`config.mk`:
```
export PLATFORM = asap7
export DESIGN_NAME = imm_encoder
export DESIGN_NICKNAME = d
export VERILOG_FILES = /design/src/rtl/imm_encoder.sv
export SDC_FILE = /design/constraint.sdc
export NUM_CORES = 1
export LEC_CHECK = 0
export BUFFER_PORTS_ARGS = -buffer_cell BUFx4_ASAP7_75t_R
export CELL_PAD_IN_SITES_DETAIL_PLACEMENT = 1
export CELL_PAD_IN_SITES_GLOBAL_PLACEMENT = 2
export CORE_ASPECT_RATIO = 1.5
export CORE_UTILIZATION = 37
export CORNER = BC
export DETAILED_ROUTE_END_ITERATION = 6
export GPL_ROUTABILITY_DRIVEN = 0
export HOLD_SLACK_MARGIN = 12.0
export PLACE_DENSITY = 0.94
export SYNTH_ARGS = -nofsm -noshare
export SYNTH_HDL_FRONTEND = slang
export SYNTH_SLANG_ARGS = --single-unit
```
`constraint.sdc`:
```
# times in ps, capacitances in fF
create_clock -name clk -period 307 [get_ports clk]
set_input_delay 30.7 -clock clk [delete_from_list [all_inputs] [get_ports clk]]
set_output_delay 30.7 -clock clk [all_outputs]
set_load 10 [all_outputs]
```
`src/rtl/imm_encoder.sv`:
```
// imm_encoder: builds RV32I instruction words for the load, ALU-immediate,
// store and AUIPC formats. Each word leaves through a one-entry registered
// output together with its byte address, so a stream of requests can be
// written straight into instruction memory.
//
// Ports
//   clk, reset   rising-edge clock, synchronous active-high reset
//   clear        restarts the address and word counters; a held word is kept
//   in_*         request: opcode, rd, rs1, rs2, funct3 and a 32-bit immediate
//   in_ready     request taken when in_valid && in_ready
//   out_valid    encoded word held in the output register
//   out_ready    consumer takes the word when out_valid && out_ready
//   out_data     encoded instruction
//   out_addr     byte address of out_data
//   err_pulse    high for one cycle after an illegal request is consumed
//   err_count    saturating count of illegal requests
//   word_count   saturating count of words delivered since reset/clear
//   dbg_state    current FSM state (0 = EMPTY, 1 = FULL)
//
// Handshake: a transfer happens on a rising edge where valid and ready are
// both high. A producer holding valid keeps its payload stable until that
// edge; ready may depend combinationally on the downstream ready.
module imm_encoder #(
  parameter int                ADDR_W    = 32,
  parameter logic [ADDR_W-1:0] BASE_ADDR = '0,
  parameter int                MAX_WORDS = 256
) (
  input  logic              clk,
  input  logic              reset,
  input  logic              clear,
  input  logic              in_valid,
  output logic              in_ready,
  input  logic [6:0]        in_opcode,
  input  logic [4:0]        in_rd,
  input  logic [4:0]        in_rs1,
  input  logic [4:0]        in_rs2,
  input  logic [2:0]        in_funct3,
  input  logic [31:0]       in_imm,
  output logic              out_valid,
  input  logic              out_ready,
  output logic [31:0]       out_data,
  output logic [ADDR_W-1:0] out_addr,
  output logic              err_pulse,
  output logic [7:0]        err_count,
  output logic [15:0]       word_count,
  output logic              dbg_state
);

  localparam logic [6:0]  OP_LOAD   = 7'b0000011;
  localparam logic [6:0]  OP_ALUI   = 7'b0010011;
  localparam logic [6:0]  OP_STORE  = 7'b0100011;
  localparam logic [6:0]  OP_AUIPC  = 7'b0010111;
  localparam logic [31:0] LAST_SLOT = 32'(MAX_WORDS - 1);
  localparam logic [ADDR_W-1:0] WORD_BYTES = ADDR_W'(4);

  typedef enum logic {EMPTY = 1'b0, FULL = 1'b1} state_t;

  state_t state_q;
  state_t state_d;

  logic [31:0]       enc_word;
  logic              enc_legal;
  logic              imm_fits12;
  logic              accept;
  logic              load;
  logic              xfer;
  logic              illegal;

  // Address that the next loaded word will receive, and its position
  // within the MAX_WORDS window (used to decide when to wrap).
  logic [ADDR_W-1:0] next_addr_q;
  logic [31:0]       slot_q;
  logic [ADDR_W-1:0] load_addr;
  logic [31:0]       load_slot;

  // ---------------------------------------------------------------------
  // Encoder and legality check
  // ---------------------------------------------------------------------
  // A 12-bit signed immediate is representable when bits 31..11 are all
  // copies of the sign bit.
  assign imm_fits12 = (in_imm[31:11] == '0) || (in_imm[31:11] == '1);

  always_comb begin
    enc_word  = '0;
    enc_legal = 1'b0;
    case (in_opcode)
      OP_LOAD, OP_ALUI: begin
        enc_word  = {in_imm[11:0], in_rs1, in_funct3, in_rd, in_opcode};
        enc_legal = imm_fits12;
      end
      OP_STORE: begin
        enc_word  = {in_imm[11:5], in_rs2, in_rs1, in_funct3, in_imm[4:0], in_opcode};
        enc_legal = imm_fits12;
      end
      OP_AUIPC: begin
        // The low 12 bits cannot be represented, so they must be zero.
        enc_word  = {in_imm[31:12], in_rd, in_opcode};
        enc_legal = (in_imm[11:0] == '0);
      end
      default: begin
        enc_word  = '0;
        enc_legal = 1'b0;
      end
    endcase
  end

  assign accept  = in_valid && in_ready;
  assign load    = accept && enc_legal;
  assign illegal = accept && !enc_legal;
  assign xfer    = out_valid && out_ready;

  // ---------------------------------------------------------------------
  // FSM: state register
  // ---------------------------------------------------------------------
  always_ff @(posedge clk) begin
    if (reset) begin
      state_q <= EMPTY;
    end else begin
      state_q <= state_d;
    end
  end

  // ---------------------------------------------------------------------
  // FSM: next state
  // ---------------------------------------------------------------------
  always_comb begin
    state_d = state_q;
    case (state_q)
      EMPTY: begin
        if (load) state_d = FULL;
      end
      FULL: begin
        // A new legal word refills the slot in the same cycle the old one
        // leaves, which is what keeps throughput at one word per cycle.
        if (load)      state_d = FULL;
        else if (xfer) state_d = EMPTY;
      end
      default: state_d = EMPTY;
    endcase
  end

  // ---------------------------------------------------------------------
  // FSM: outputs
  // ---------------------------------------------------------------------
  always_comb begin
    out_valid = 1'b0;
    in_ready  = 1'b0;
    dbg_state = 1'b0;
    case (state_q)
      EMPTY: begin
        out_valid = 1'b0;
        in_ready  = 1'b1;
        dbg_state = 1'b0;
      end
      FULL: begin
        out_valid = 1'b1;
        in_ready  = out_ready;
        dbg_state = 1'b1;
      end
      default: begin
        out_valid = 1'b0;
        in_ready  = 1'b0;
        dbg_state = 1'b0;
      end
    endcase
  end

  // ---------------------------------------------------------------------
  // Address assignment
  // ---------------------------------------------------------------------
  // A word loaded in the same cycle as clear is the first word of the new
  // sequence, so it takes BASE_ADDR directly.
  assign load_addr = clear ? BASE_ADDR : next_addr_q;
  assign load_slot = clear ? '0 : slot_q;

  always_ff @(posedge clk) begin
    if (reset) begin
      next_addr_q <= BASE_ADDR;
      slot_q      <= '0;
    end else if (load) begin
      if (load_slot == LAST_SLOT) begin
        next_addr_q <= BASE_ADDR;
        slot_q      <= '0;
      end else begin
        next_addr_q <= load_addr + WORD_BYTES;
        slot_q      <= load_slot + 32'd1;
      end
    end else if (clear) begin
      next_addr_q <= BASE_ADDR;
      slot_q      <= '0;
    end
  end

  // ---------------------------------------------------------------------
  // Output register
  // ---------------------------------------------------------------------
  // Only a legal accept touches the held word; illegal requests and clear
  // leave data and address alone.
  always_ff @(posedge clk) begin
    if (reset) begin
      out_data <= '0;
      out_addr <= BASE_ADDR;
    end else if (load) begin
      out_data <= enc_word;
      out_addr <= load_addr;
    end
  end

  // ---------------------------------------------------------------------
  // Error and word counters
  // ---------------------------------------------------------------------
  always_ff @(posedge clk) begin
    if (reset) begin
      err_pulse <= 1'b0;
      err_count <= '0;
    end else begin
      err_pulse <= illegal;
      if (illegal && (err_count != 8'hFF)) begin
        err_count <= err_count + 8'd1;
      end
    end
  end

  // clear takes priority over a coinciding transfer.
  always_ff @(posedge clk) begin
    if (reset) begin
      word_count <= '0;
    end else if (clear) begin
      word_count <= '0;
    end else if (xfer && (word_count != 16'hFFFF)) begin
      word_count <= word_count + 16'd1;
    end
  end

endmodule

```
### Word level (Yosys, flattened, before mapping)

Cells that the tools add are included.

* register bits after elaboration: 154
* output and inout bits: 92

* add/sub/neg operators: 4
* equality and inequality tests: 8
* mux-type cells: 14
* bitwise logic cells: 1
* reductions and logical operators: 13

Operators by type and width (count)
* 32-bit 2-to-1 mux: 6
* 32-bit case mux with 3 select lines: 1
* 32-bit by 1-bit adder with 32-bit output (second input constant): 1
* 32-bit by 3-bit adder with 32-bit output (second input constant): 1
* 32-bit by 8-bit equality test with 1-bit output (second input constant): 1
* 21-bit equality test (second input constant): 1
* 21-bit zero test: 1
* 16-bit by 1-bit adder with 16-bit output (second input constant): 1
* 16-bit != test (second input constant): 1
* 7-bit by 5-bit equality test with 1-bit output (second input constant): 2
* 12-bit zero test: 1
* 8-bit by 1-bit adder with 8-bit output (second input constant): 1
* 8-bit != test (second input constant): 1
* 1-bit case mux with 2 select lines: 4
* 7-bit by 2-bit equality test with 1-bit output (second input constant): 1
* 7-bit by 6-bit equality test with 1-bit output (second input constant): 1
* 1-bit logical AND: 6
* 2-bit OR reduction: 2
* 1-bit 2-to-1 mux: 3
* 3-bit OR reduction: 1
* 1-bit zero test: 1
* 1-bit logical OR: 1
* 1-bit NOT: 1

### Longest topological paths before layout

Gate-level depths: netlist of the first run.

* depth after elaboration: 6
* mapped depth: 10

### Least setup slack after synthesis of the first run

OpenSTA, ideal clock, no wires.

* path type: register to register
* start: register slot_q[3]
* end: register slot_q[24]
* setup time: 15.4 ps
* arrival: 250.3 ps
* data required time: 291.6 ps
* path slack: 41.3 ps
* stages on the path, launching flop included: 10
* path buffers: 3
* cell sequence: DFFHQNx1 > BUFx2 > OR5x1 > BUFx2 > OR4x1 > OR2x2 > BUFx2 > OR5x1 > OR4x1 > NAND2x1

* word-level cells in the longest chain between the ends: 4
* elaborated cells on any way between the ends: 5

Ends and longest elaborated chain
* from (decl): RTL line 72 `logic [31:0] slot_q;`
* from (signal assigned): RTL line 186 `slot_q <= load_slot + 32'd1;`
* 32-bit 2-to-1 mux (*)
* 32-bit by 1-bit adder with 32-bit output or 32-bit by 8-bit equality test with 1-bit output (tied branches): RTL line 186, 181
* 32-bit 2-to-1 mux (*): RTL line 181 `if (load_slot == LAST_SLOT) begin`
* 32-bit 2-to-1 mux (*): RTL line 180 `end else if (load) begin`

Every way passes the cells marked *; elsewhere a longest branch is shown, timed or not.
A chain may end at the register's enable or synchronous reset.

### Worst setup path in the final report of the first run

* start: register next_addr_q[5]
* end: register next_addr_q[30]

* word-level cells in the longest chain between the ends: 4

Ends and longest elaborated chain
* from (decl): RTL line 71 `logic [ADDR_W-1:0] next_addr_q;`
* from (signal assigned): RTL line 185 `next_addr_q <= load_addr + WORD_BYTES;`
* 32-bit 2-to-1 mux
* 32-bit by 3-bit adder with 32-bit output: RTL line 185
* 32-bit 2-to-1 mux: RTL line 181
* 32-bit 2-to-1 mux: RTL line 180

No other way between the ends.

==> run metrics, run 1 <==
grt M3 use=19.7%; layout cell share with drive strength beyond 1=36.8%; synthesized instance count=971; status=finished, final reports clean; Post-route DRC=0; CP Max Fanout=9; Max-slew headroom=69.1%; xor and xnor area share after synthesis=1.07%; Post-synth ARST share=0%; synth top area cells=DFFHQNx1 37%, OA211x2 6.7%, OR4x1 5.4%; WL M4=315 um; FMAX=3650 MHz; CTS max path bufs=2; final hold vios=0; root buffer cell=BUFx8; M2 Usage GRT=17.9%; simple-gate share of the synthesized area=30.4%; Layout area overhead=23.6%; H-tree lvl count=4; design area=148 um^2; grt ovf=0; CTS Buf Count=17; DR pass1 iterations=4; die area=401 um^2; Final TNS setup=0 ps; Worst-path clk slew=11 ps; critical path required time=362 ps; RSZ-0062 raised after global routing=no; Core Area=320 um^2; sequential share of the synthesized area=36.8%; Synth Flop Type=DFFHQNx1; worst hold margin=15.1 ps; synthesized area=120 um^2; PortBufs=151; All-Layer GR Usage=9.12%; gr busiest metal=M3; PwrDens=12800 nW/um^2; Initial Utilization=37.4%; Layout Utilization=46.2%; worst skew pair latency=61 ps; DP HPWL=2170 um; post-route antenna net violation count=0; final worst path period need=274 ps; Setup WS post-layout=33.3 ps; setup slack at placement=20.7 ps; Lkg Pwr=100 nW; Hold Path Class=input port to flip-flop; final max-slew violation count=0; CP Capture Type=flip-flop; final WL=3020 um; Yosys warnings=1; initial DRC count=187; Nets=1185; post-synth top area share=36.8%; adder-cell share of the synthesized area=0%; postcts setup bufs=0; CTS tree=done; vias in the first global route=9351; DR vias/cell=7.44; post-synthesis compound-gate area fraction=22.2%; cts hold-fix bufs=25; chip height=24.0 um; Cell Area, Placed=138 um^2; Cell variety after synth=33; Rows=81; final setup violation count=0; WS Path Type=flip-flop to flip-flop; Final period util=89.1%; Ports=154; DRT M2 WL=1080 um; cell taking the most area after synthesis=DFFHQNx1; # resized after CTS=0; combinational family with the most area after synthesis=simple AND/OR/NAND/NOR gates; first-pass GRT wire length=4800 um; ant diodes=0; crit path DAT=328 ps; die span in x=16.7 um; FF+latch count, synth=151; Routed WL per cell=2.33 um; Slew @ Worst Pin=98.8 ps; clock skew=5.47 ps; clock sink count=151; via count=9657; number of max-cap violations=0; Syn Area/Cell=0.123 um^2; M3 routed WL=1570 um; largest net degree at the start of global routing=41; M4 usage=4.37%; most frequent cells in the layout=151 x DFFHQNx1, 151 x BUFx4, 128 x INVx1, 69 x OA211x2, 66 x OR3x1; Startpoint Class=flip-flop; Max IR drop VDD=0.00555 V
-- layer usage --
metal  up-vias  part of all wire, %
M2        5321                   36
M6           0                    0
M5           2                  1.9
M7           -                    0
M3         487                   52
M1        3780                    -
M4          67                   10
-- Yosys cell counts, types with 2 or more instances --
cell / n
DFFHQNx1: 151
OAI21x1: 26
AND3x1: 30
AND5x1: 9
BUFx2: 76
OR4x1: 63
NOR3x1: 10
INVx1: 129
AO31x2: 5
OR3x1: 66
AO221x1: 20
OA211x2: 69
AND4x1: 19
AOI21x1: 19
AO222x2: 5
AO32x1: 15
OR5x1: 23
AO21x1: 34
NAND3x1: 3
OR2x2: 43
OA21x2: 25
AND2x2: 17
NOR2x1: 62
OA31x2: 2
XNOR2x2: 7
NAND2x1: 34
AOI211x1: 3
-- logic make-up (layout without fill, tap and decap cells) --
group	count (synthesis)	count (layout)
AOI/OAI and AO/OA	224	224
other	1	2
DFF	151	151
buffers and inverters	206	370
and+or+nand+nor	381	381
xor gates and xnor gates	8	8
-- report_power, final --
part	leakage, nW	switching, mW	internal (mW)
sequential	24.9	0.000765	0.745
combinational	67.4	0.0555	0.0429
clock	7.75	0.387	0.663
-- area by class of cell --
type	instances	area, um^2
Multi-Input combinational cell	613	64.4
Timing Repair Buffer	209	20.6
Tie cell	2	0.0875
Sequential cell	151	44.0
Fill cell	2099	172
Clock inverter	10	1.75
Clock buffer	22	6.77
Inverter	129	5.66
Tap cell	162	4.72
-- final timing paths --
kind                              from                    endpoint  slack, ps  cells past startpoint
max          next_addr_q[5]$_SDFF_PP0_  next_addr_q[30]$_SDFF_PP0_         33                      7
min                          in_rs2[1]   out_data[21]$_SDFFE_PP0P_         15                      3
max reg2reg  next_addr_q[5]$_SDFF_PP0_  next_addr_q[30]$_SDFF_PP0_         33                      7
min reg2reg  next_addr_q[0]$_SDFF_PP0_   next_addr_q[0]$_SDFF_PP0_         39                      1
-- sequential cells by signal, indices dropped and copies added (netlist names) --
signal / flops
out_data: 29
out_addr: 32
state_q: 1
err_count: 8
word_count: 16
next_addr_q: 32
err_pulse: 1
slot_q: 32
-- through the flow --
| stage | power, mW | std cells |
|---|---|---|
| finish | 1.89 | 1298 |
| global route | 1.93 | 1298 |
| CTS | 1.90 | 1296 |
| detailed placement | 0.859 | 1239 |
| global placement | 0.858 | 1239 |
| floorplan | 0.820 | 972 |
-- worst max-delay path, stage by stage (launching register included) --
cell      delay [ps]
DFFHQNx1          47
OR4x1             34
OR4x2             40
OR3x2             37
OR4x1             34
OR4x1             33
AO21x1            18
AO32x1            23
Note: power is estimated with default switching activity, not from simulation.
==> inputs of run 2 (changes only) <==
CORE_MARGIN = 2   (was default)
PLACE_DENSITY = 0.84   (was 0.94)
==> run 2 against run 1 <==
Sequential power is essentially flat. First-iteration DRC count is 44% higher. Routed wire length up 5.5%. Sequential share of layout area up 0.42 points.
==> run metrics, run 2 (synthesis gave the netlist of run 1 again) <==
CP Max Fanout=9 (unchanged); Switching Fraction=23.1% (-0.34 points); Routed WL per cell=2.49 um (+6.8%); grt ovf=0 (unchanged); layout cell share with drive strength beyond 1=35.9% (-0.90 points); Layout area overhead=21.8%; post-route antenna net violation count=0 (unchanged); largest net degree at the start of global routing=67 (+63%); final WL=3190 um (+5.5%); CTS max path bufs=2 (unchanged); Worst-path clk slew=10 ps (about the same); # resized after CTS=0 (unchanged); most frequent cells in the layout=151 x DFFHQNx1, 151 x BUFx4, 128 x INVx1, 69 x OA211x2, 66 x OR3x1; Post-route DRC=0 (unchanged); die area=487 um^2 (+21%); Inst Count DP=1237 (-0.16%); vias in the first global route=9079 (-2.9%); crit path DAT=327 ps (about the same); CP top delay family=simple AND/OR/NAND/NOR gates; initial DRC count=269 (+44%); H-tree lvl count=4 (unchanged); number of max-cap violations=0 (unchanged); Hold Path Class=input port to flip-flop; Startpoint Class=flip-flop; root buffer cell=BUFx8; CTS tree=done; final cell count without fillers=1282 (-1.2%); die span in x=18.7 um (+12%); crit path cell chain=OR4x1 > OR4x2 > OR3x2 > OR4x1 > OR4x1 > AO21x1 > AO32x1; biggest regs=next_addr_q x32, out_addr x32, slot_q x32; Worst path slowest cell=DFFHQNx1; clock network power share=54.0% (-1.4 points); WS Path Type=flip-flop to flip-flop; All-Layer GR Usage=7.73% (-1.4 points); WL M4=418 um (+33%); Crit path largest cell delay=48 ps (about the same); DR vias/cell=7.44 (about the same); Sequential Power Share=40.8% (+1.4 points); Crit path top cell by count=OR4x1; PwrDens=12500 nW/um^2 (-2.1%); final max-slew violation count=0 (unchanged); clock skew=5.43 ps (-0.0328 ps); DR pass1 iterations=4 (unchanged); Lkg Pwr=98.3 nW (-1.7%); CTS Buf Count=17 (unchanged); Nets=1169 (-1.4%); DRT M2 WL=1120 um (+3.5%); FMAX=3700 MHz (+1.2%); via count=9537 (-1.2%); clock sink count=151 (unchanged); Rows=81 (unchanged); DP HPWL=2370 um (+9.3%); ant diodes=0 (unchanged); final hold vios=0 (unchanged); Final TNS setup=0 ps (unchanged); Setup WS post-layout=36.6 ps (+3.27 ps); Slew @ Worst Pin=119 ps (+19.9 ps); final worst path period need=270 ps (-3.27 ps); Layout Utilization=45.6% (-0.65 points); NetSw=0.422 mW (-4.9%); Core Area=320 um^2 (unchanged); Comb pwr share=5.2% (about the same); Final period util=88.1% (-1.1 points); Initial Utilization=37.4% (unchanged); CP Capture Type=flip-flop; Max IR drop VDD=0.00602 V (+8.4%); status=finished, final reports clean; setup slack at placement=21.0 ps (+0.267 ps); Ports=154 (unchanged); postcts setup bufs=0 (unchanged); chip height=26.0 um (+8.3%); RSZ-0062 raised after global routing=no; final setup violation count=0 (unchanged); PortBufs=151 (unchanged); Buf/Inv on CP=0 (unchanged); Max-slew headroom=62.9% (-6.2 points); DR top layer=M5; M3 routed WL=1580 um (+1.0%); critical path required time=363 ps (+2 ps); worst skew pair latency=61 ps (about the same); Int Pwr=1.41 mW (-3.0%); first-pass GRT wire length=4840 um (+0.73%)
## run 2: changes by cell type in the layout (fill, tap and decap cells not counted)
| cell | before | now |
|---|---|---|
| INVx3 | 1 | 3 |
| BUFx4f | 1 | 2 |
| BUFx6f | 9 | 6 |
| BUFx3 | 22 | 23 |
| INVx8 | 1 | 0 |
| BUFx24 | 2 | 1 |
| CKINVDCx6p67 | 1 | 0 |
| BUFx2 | 27 | 13 |
| INVx6 | 2 | 0 |
| INVx5 | 3 | 5 |
## run 2: cell type report
class	count	area, um^2
fill	2087	174
sequential	151	44.0
timing repair buffer	193	19.2
tie	2	0.0875
multi-input combinational	613	64.4
tap	162	4.72
inverter	129	5.66
clock buffer	22	6.44
clock inverter	10	1.37
## run 2: tightest hold or removal path: cells and delay by family
kind,cells,cell delay (ps)
compound gates,2,39
buf+inv,1,15
## run 2: metrics by stage
step           instance area (um^2)  power [mW]  hold slack, ps
6_report                        146        1.83            15.4
4_1_cts                         146        1.84            12.1
5_1_grt                         146        1.87            12.1
2_1_floorplan                   120       0.820            37.4
3_3_place_gp                    137       0.858            38.3
3_5_place_dp                    137       0.859            38.6
## run 2: what timing repair did
| item | 4_1_cts | 5_1_grt |
|---|---|---|
| endpoints found under the setup margin | 0 | 0 |
| hold buffers | 10 | 3 |
| hold endpoints to repair | 14 | 3 |
## run 2: path summary, 6_finish.rpt
| check | to | start | cells after the start | slack, ps |
|---|---|---|---|---|
| min | out_data[22]$_SDFFE_PP0P_ | in_rs2[2] | 3 | 15 |
| max | next_addr_q[30]$_SDFF_PP0_ | next_addr_q[5]$_SDFF_PP0_ | 7 | 37 |
| min reg2reg | next_addr_q[0]$_SDFF_PP0_ | next_addr_q[0]$_SDFF_PP0_ | 1 | 39 |
| max reg2reg | next_addr_q[30]$_SDFF_PP0_ | next_addr_q[5]$_SDFF_PP0_ | 7 | 37 |
## run 2: power groups by stage
| stage | clock [mW] | sequential, mW | combinational [mW] |
|---|---|---|---|
| 2_1_floorplan | 0 | 0.768 | 0.0523 |
| 3_3_place_gp | 0 | 0.768 | 0.0901 |
| 3_5_place_dp | 0 | 0.768 | 0.0905 |
| 4_1_cts | 0.998 | 0.746 | 0.0937 |
| 5_1_grt | 1.03 | 0.745 | 0.0976 |
| 6_report | 0.988 | 0.746 | 0.0943 |
## run 2: metal layers
metal | up-vias | track usage, %
M1 | 3748 | -
M2 | 5250 | 14.9
M3 | 470 | 16.1
M4 | 69 | 4.91
M5 | 0 | 1.92
M6 | 0 | 0
M7 | - | 0
==> inputs of run 3 (changes only) <==
CORE_MARGIN = default   (was 2)
==> run 3 against run 2 <==
Sequential share of layout area fell by 0.39 points. Utilization is 0.60 points higher. Hold slack lost 2.0 ps. Critical endpoint unchanged. Largest power group unchanged.
==> run metrics, run 3 (synthesis gave the netlist of run 1 again) <==
Slew @ Worst Pin=116 ps (-3.15 ps); chip height=24.0 um (-7.7%); first-pass GRT wire length=4800 um (-0.74%); worst skew pair latency=62 ps (about the same); most frequent cells in the layout=151 x DFFHQNx1, 151 x BUFx4, 128 x INVx1, 69 x OA211x2, 66 x OR3x1; PortBufs=151 (unchanged); final worst path period need=269 ps (-1.70 ps); Buf/Inv on CP=0 (unchanged); fillers=2088 (+0.048%); PwrDens=12900 nW/um^2 (+3.3%); die span in x=16.7 um (-11%); status=finished, final reports clean; CP top delay family=simple AND/OR/NAND/NOR gates; vias in the first global route=9308 (+2.5%); Routed WL per cell=2.34 um (-6.0%); die area=401 um^2 (-18%); Lkg Pwr=101 nW (+2.7%); CTS max path bufs=2 (unchanged); Inst Count DP=1245 (+0.65%); Max-slew headroom=63.9% (+0.99 points); total power=1.91 mW (+4.6%); FMAX=3720 MHz (+0.63%); Crit path largest cell delay=47 ps (about the same); crit path cell chain=OR4x1 > OR4x2 > OR3x2 > OR4x1 > OR4x1 > AO21x1 > AO32x1; Setup WS post-layout=38.3 ps (+1.70 ps); via count=9441 (-1.0%); Max IR drop VDD=0.00518 V (-14%); biggest regs=next_addr_q x32, out_addr x32, slot_q x32; Nets=1180 (+0.94%); postcts setup bufs=0 (unchanged); ant diodes=0 (unchanged); clock sink count=151 (unchanged); Final TNS setup=0 ps (unchanged); Initial Utilization=37.4% (unchanged); final setup violation count=0 (unchanged); WS Path Type=flip-flop to flip-flop; Post-route DRC=0 (unchanged); CTS Buf Count=17 (unchanged); largest net degree at the start of global routing=45 (-33%); Final period util=87.5% (-0.55 points); H-tree lvl count=4 (unchanged); grt ovf=0 (unchanged); final WL=3020 um (-5.1%); critical path required time=364 ps (about the same); Ports=154 (unchanged); Worst-path clk slew=12 ps (about the same); crit path DAT=326 ps (about the same); clock skew=5.32 ps (-0.114 ps); Core Area=320 um^2 (unchanged); Layout area overhead=23.4%; root buffer cell=BUFx8; final cell count without fillers=1293 (+0.86%); Worst path slowest cell=DFFHQNx1; CP Capture Type=flip-flop; CTS tree=done; layout cell share with drive strength beyond 1=36.5% (+0.62 points); Startpoint Class=flip-flop; Rows=81 (unchanged); final max-slew violation count=0 (unchanged); number of max-cap violations=0 (unchanged); final hold vios=0 (unchanged); DR vias/cell=7.30 (-1.8%); setup slack at placement=19.7 ps (-1.24 ps); DR pass1 iterations=4 (unchanged); Crit path top cell by count=OR4x1; DP HPWL=2220 um (-6.3%); Hold Path Class=input port to flip-flop; initial DRC count=243 (-9.7%); CP Max Fanout=9 (unchanged); post-route antenna net violation count=0 (unchanged); All-Layer GR Usage=9.16% (+1.4 points); RSZ-0062 raised after global routing=no
## run 3: cell types whose count changed in the layout (fill, tap and decap cells not counted)
cell / delta
BUFx24: +2
BUFx2: +3
INVx3: -1
BUFx3: +3
INVx5: -1
BUFx6f: +5
## run 3: area by class of cell
cell class / count / area (um^2) / share of cell area (%)
Sequential cell: 151 / 44.0 / 29.8
Tie cell: 2 / 0.0875 / 0.0592
Clock buffer: 24 / 7.32 / 4.95
Tap cell: 162 / 4.72 / 3.20
Multi-Input combinational cell: 613 / 64.4 / 43.5
Clock inverter: 8 / 1.20 / 0.809
Timing Repair Buffer: 204 / 20.5 / 13.8
Inverter: 129 / 5.66 / 3.83
## run 3: final timing paths
kind | start | to | slack (ps) | depth (start not counted)
max | next_addr_q[5]$_SDFF_PP0_ | next_addr_q[30]$_SDFF_PP0_ | 38 | 7
min | in_imm[10] | out_data[30]$_SDFFE_PP0P_ | 13 | 3
max reg2reg | next_addr_q[5]$_SDFF_PP0_ | next_addr_q[30]$_SDFF_PP0_ | 38 | 7
min reg2reg | next_addr_q[0]$_SDFF_PP0_ | next_addr_q[0]$_SDFF_PP0_ | 39 | 1
## run 3: timing repair
| action | 4_1_cts | 5_1_grt |
|---|---|---|
| hold buffers | 15 | 1 |
| gates resized for setup | 0 | 0 |
| hold endpoints to repair | 18 | 1 |
## run 3: where the power goes
part / switching (mW) / internal, mW
sequential: 0.000786 / 0.745
clock: 0.368 / 0.704
combinational: 0.0538 / 0.0414
## run 3: tightest hold or removal path, cell delays in order
cell and delay [ps]:
BUFx4 16, AO221x1 16, OA211x2 23
## run 3: stage by stage
stage                     instance area [um^2]  util (%)  hold WS, ps
after floorplan                            120         -         37.4
after global placement                     138      43.2         38.3
after detailed placement                   138      43.2         38.8
after CTS                                  148      46.2         12.1
after global routing                       148      46.2         12.0
final                                      148      46.2         13.4
## run 3: per-layer routing
metal  wire length, um  share of wire (%)  GRT usage (%)
M7                   0                  0              0
M6                   0                  0              0
M5                  52                1.7           2.33
M4                 273                9.0           4.00
M3                1580                 52           19.7
M2                1120                 37           18.4
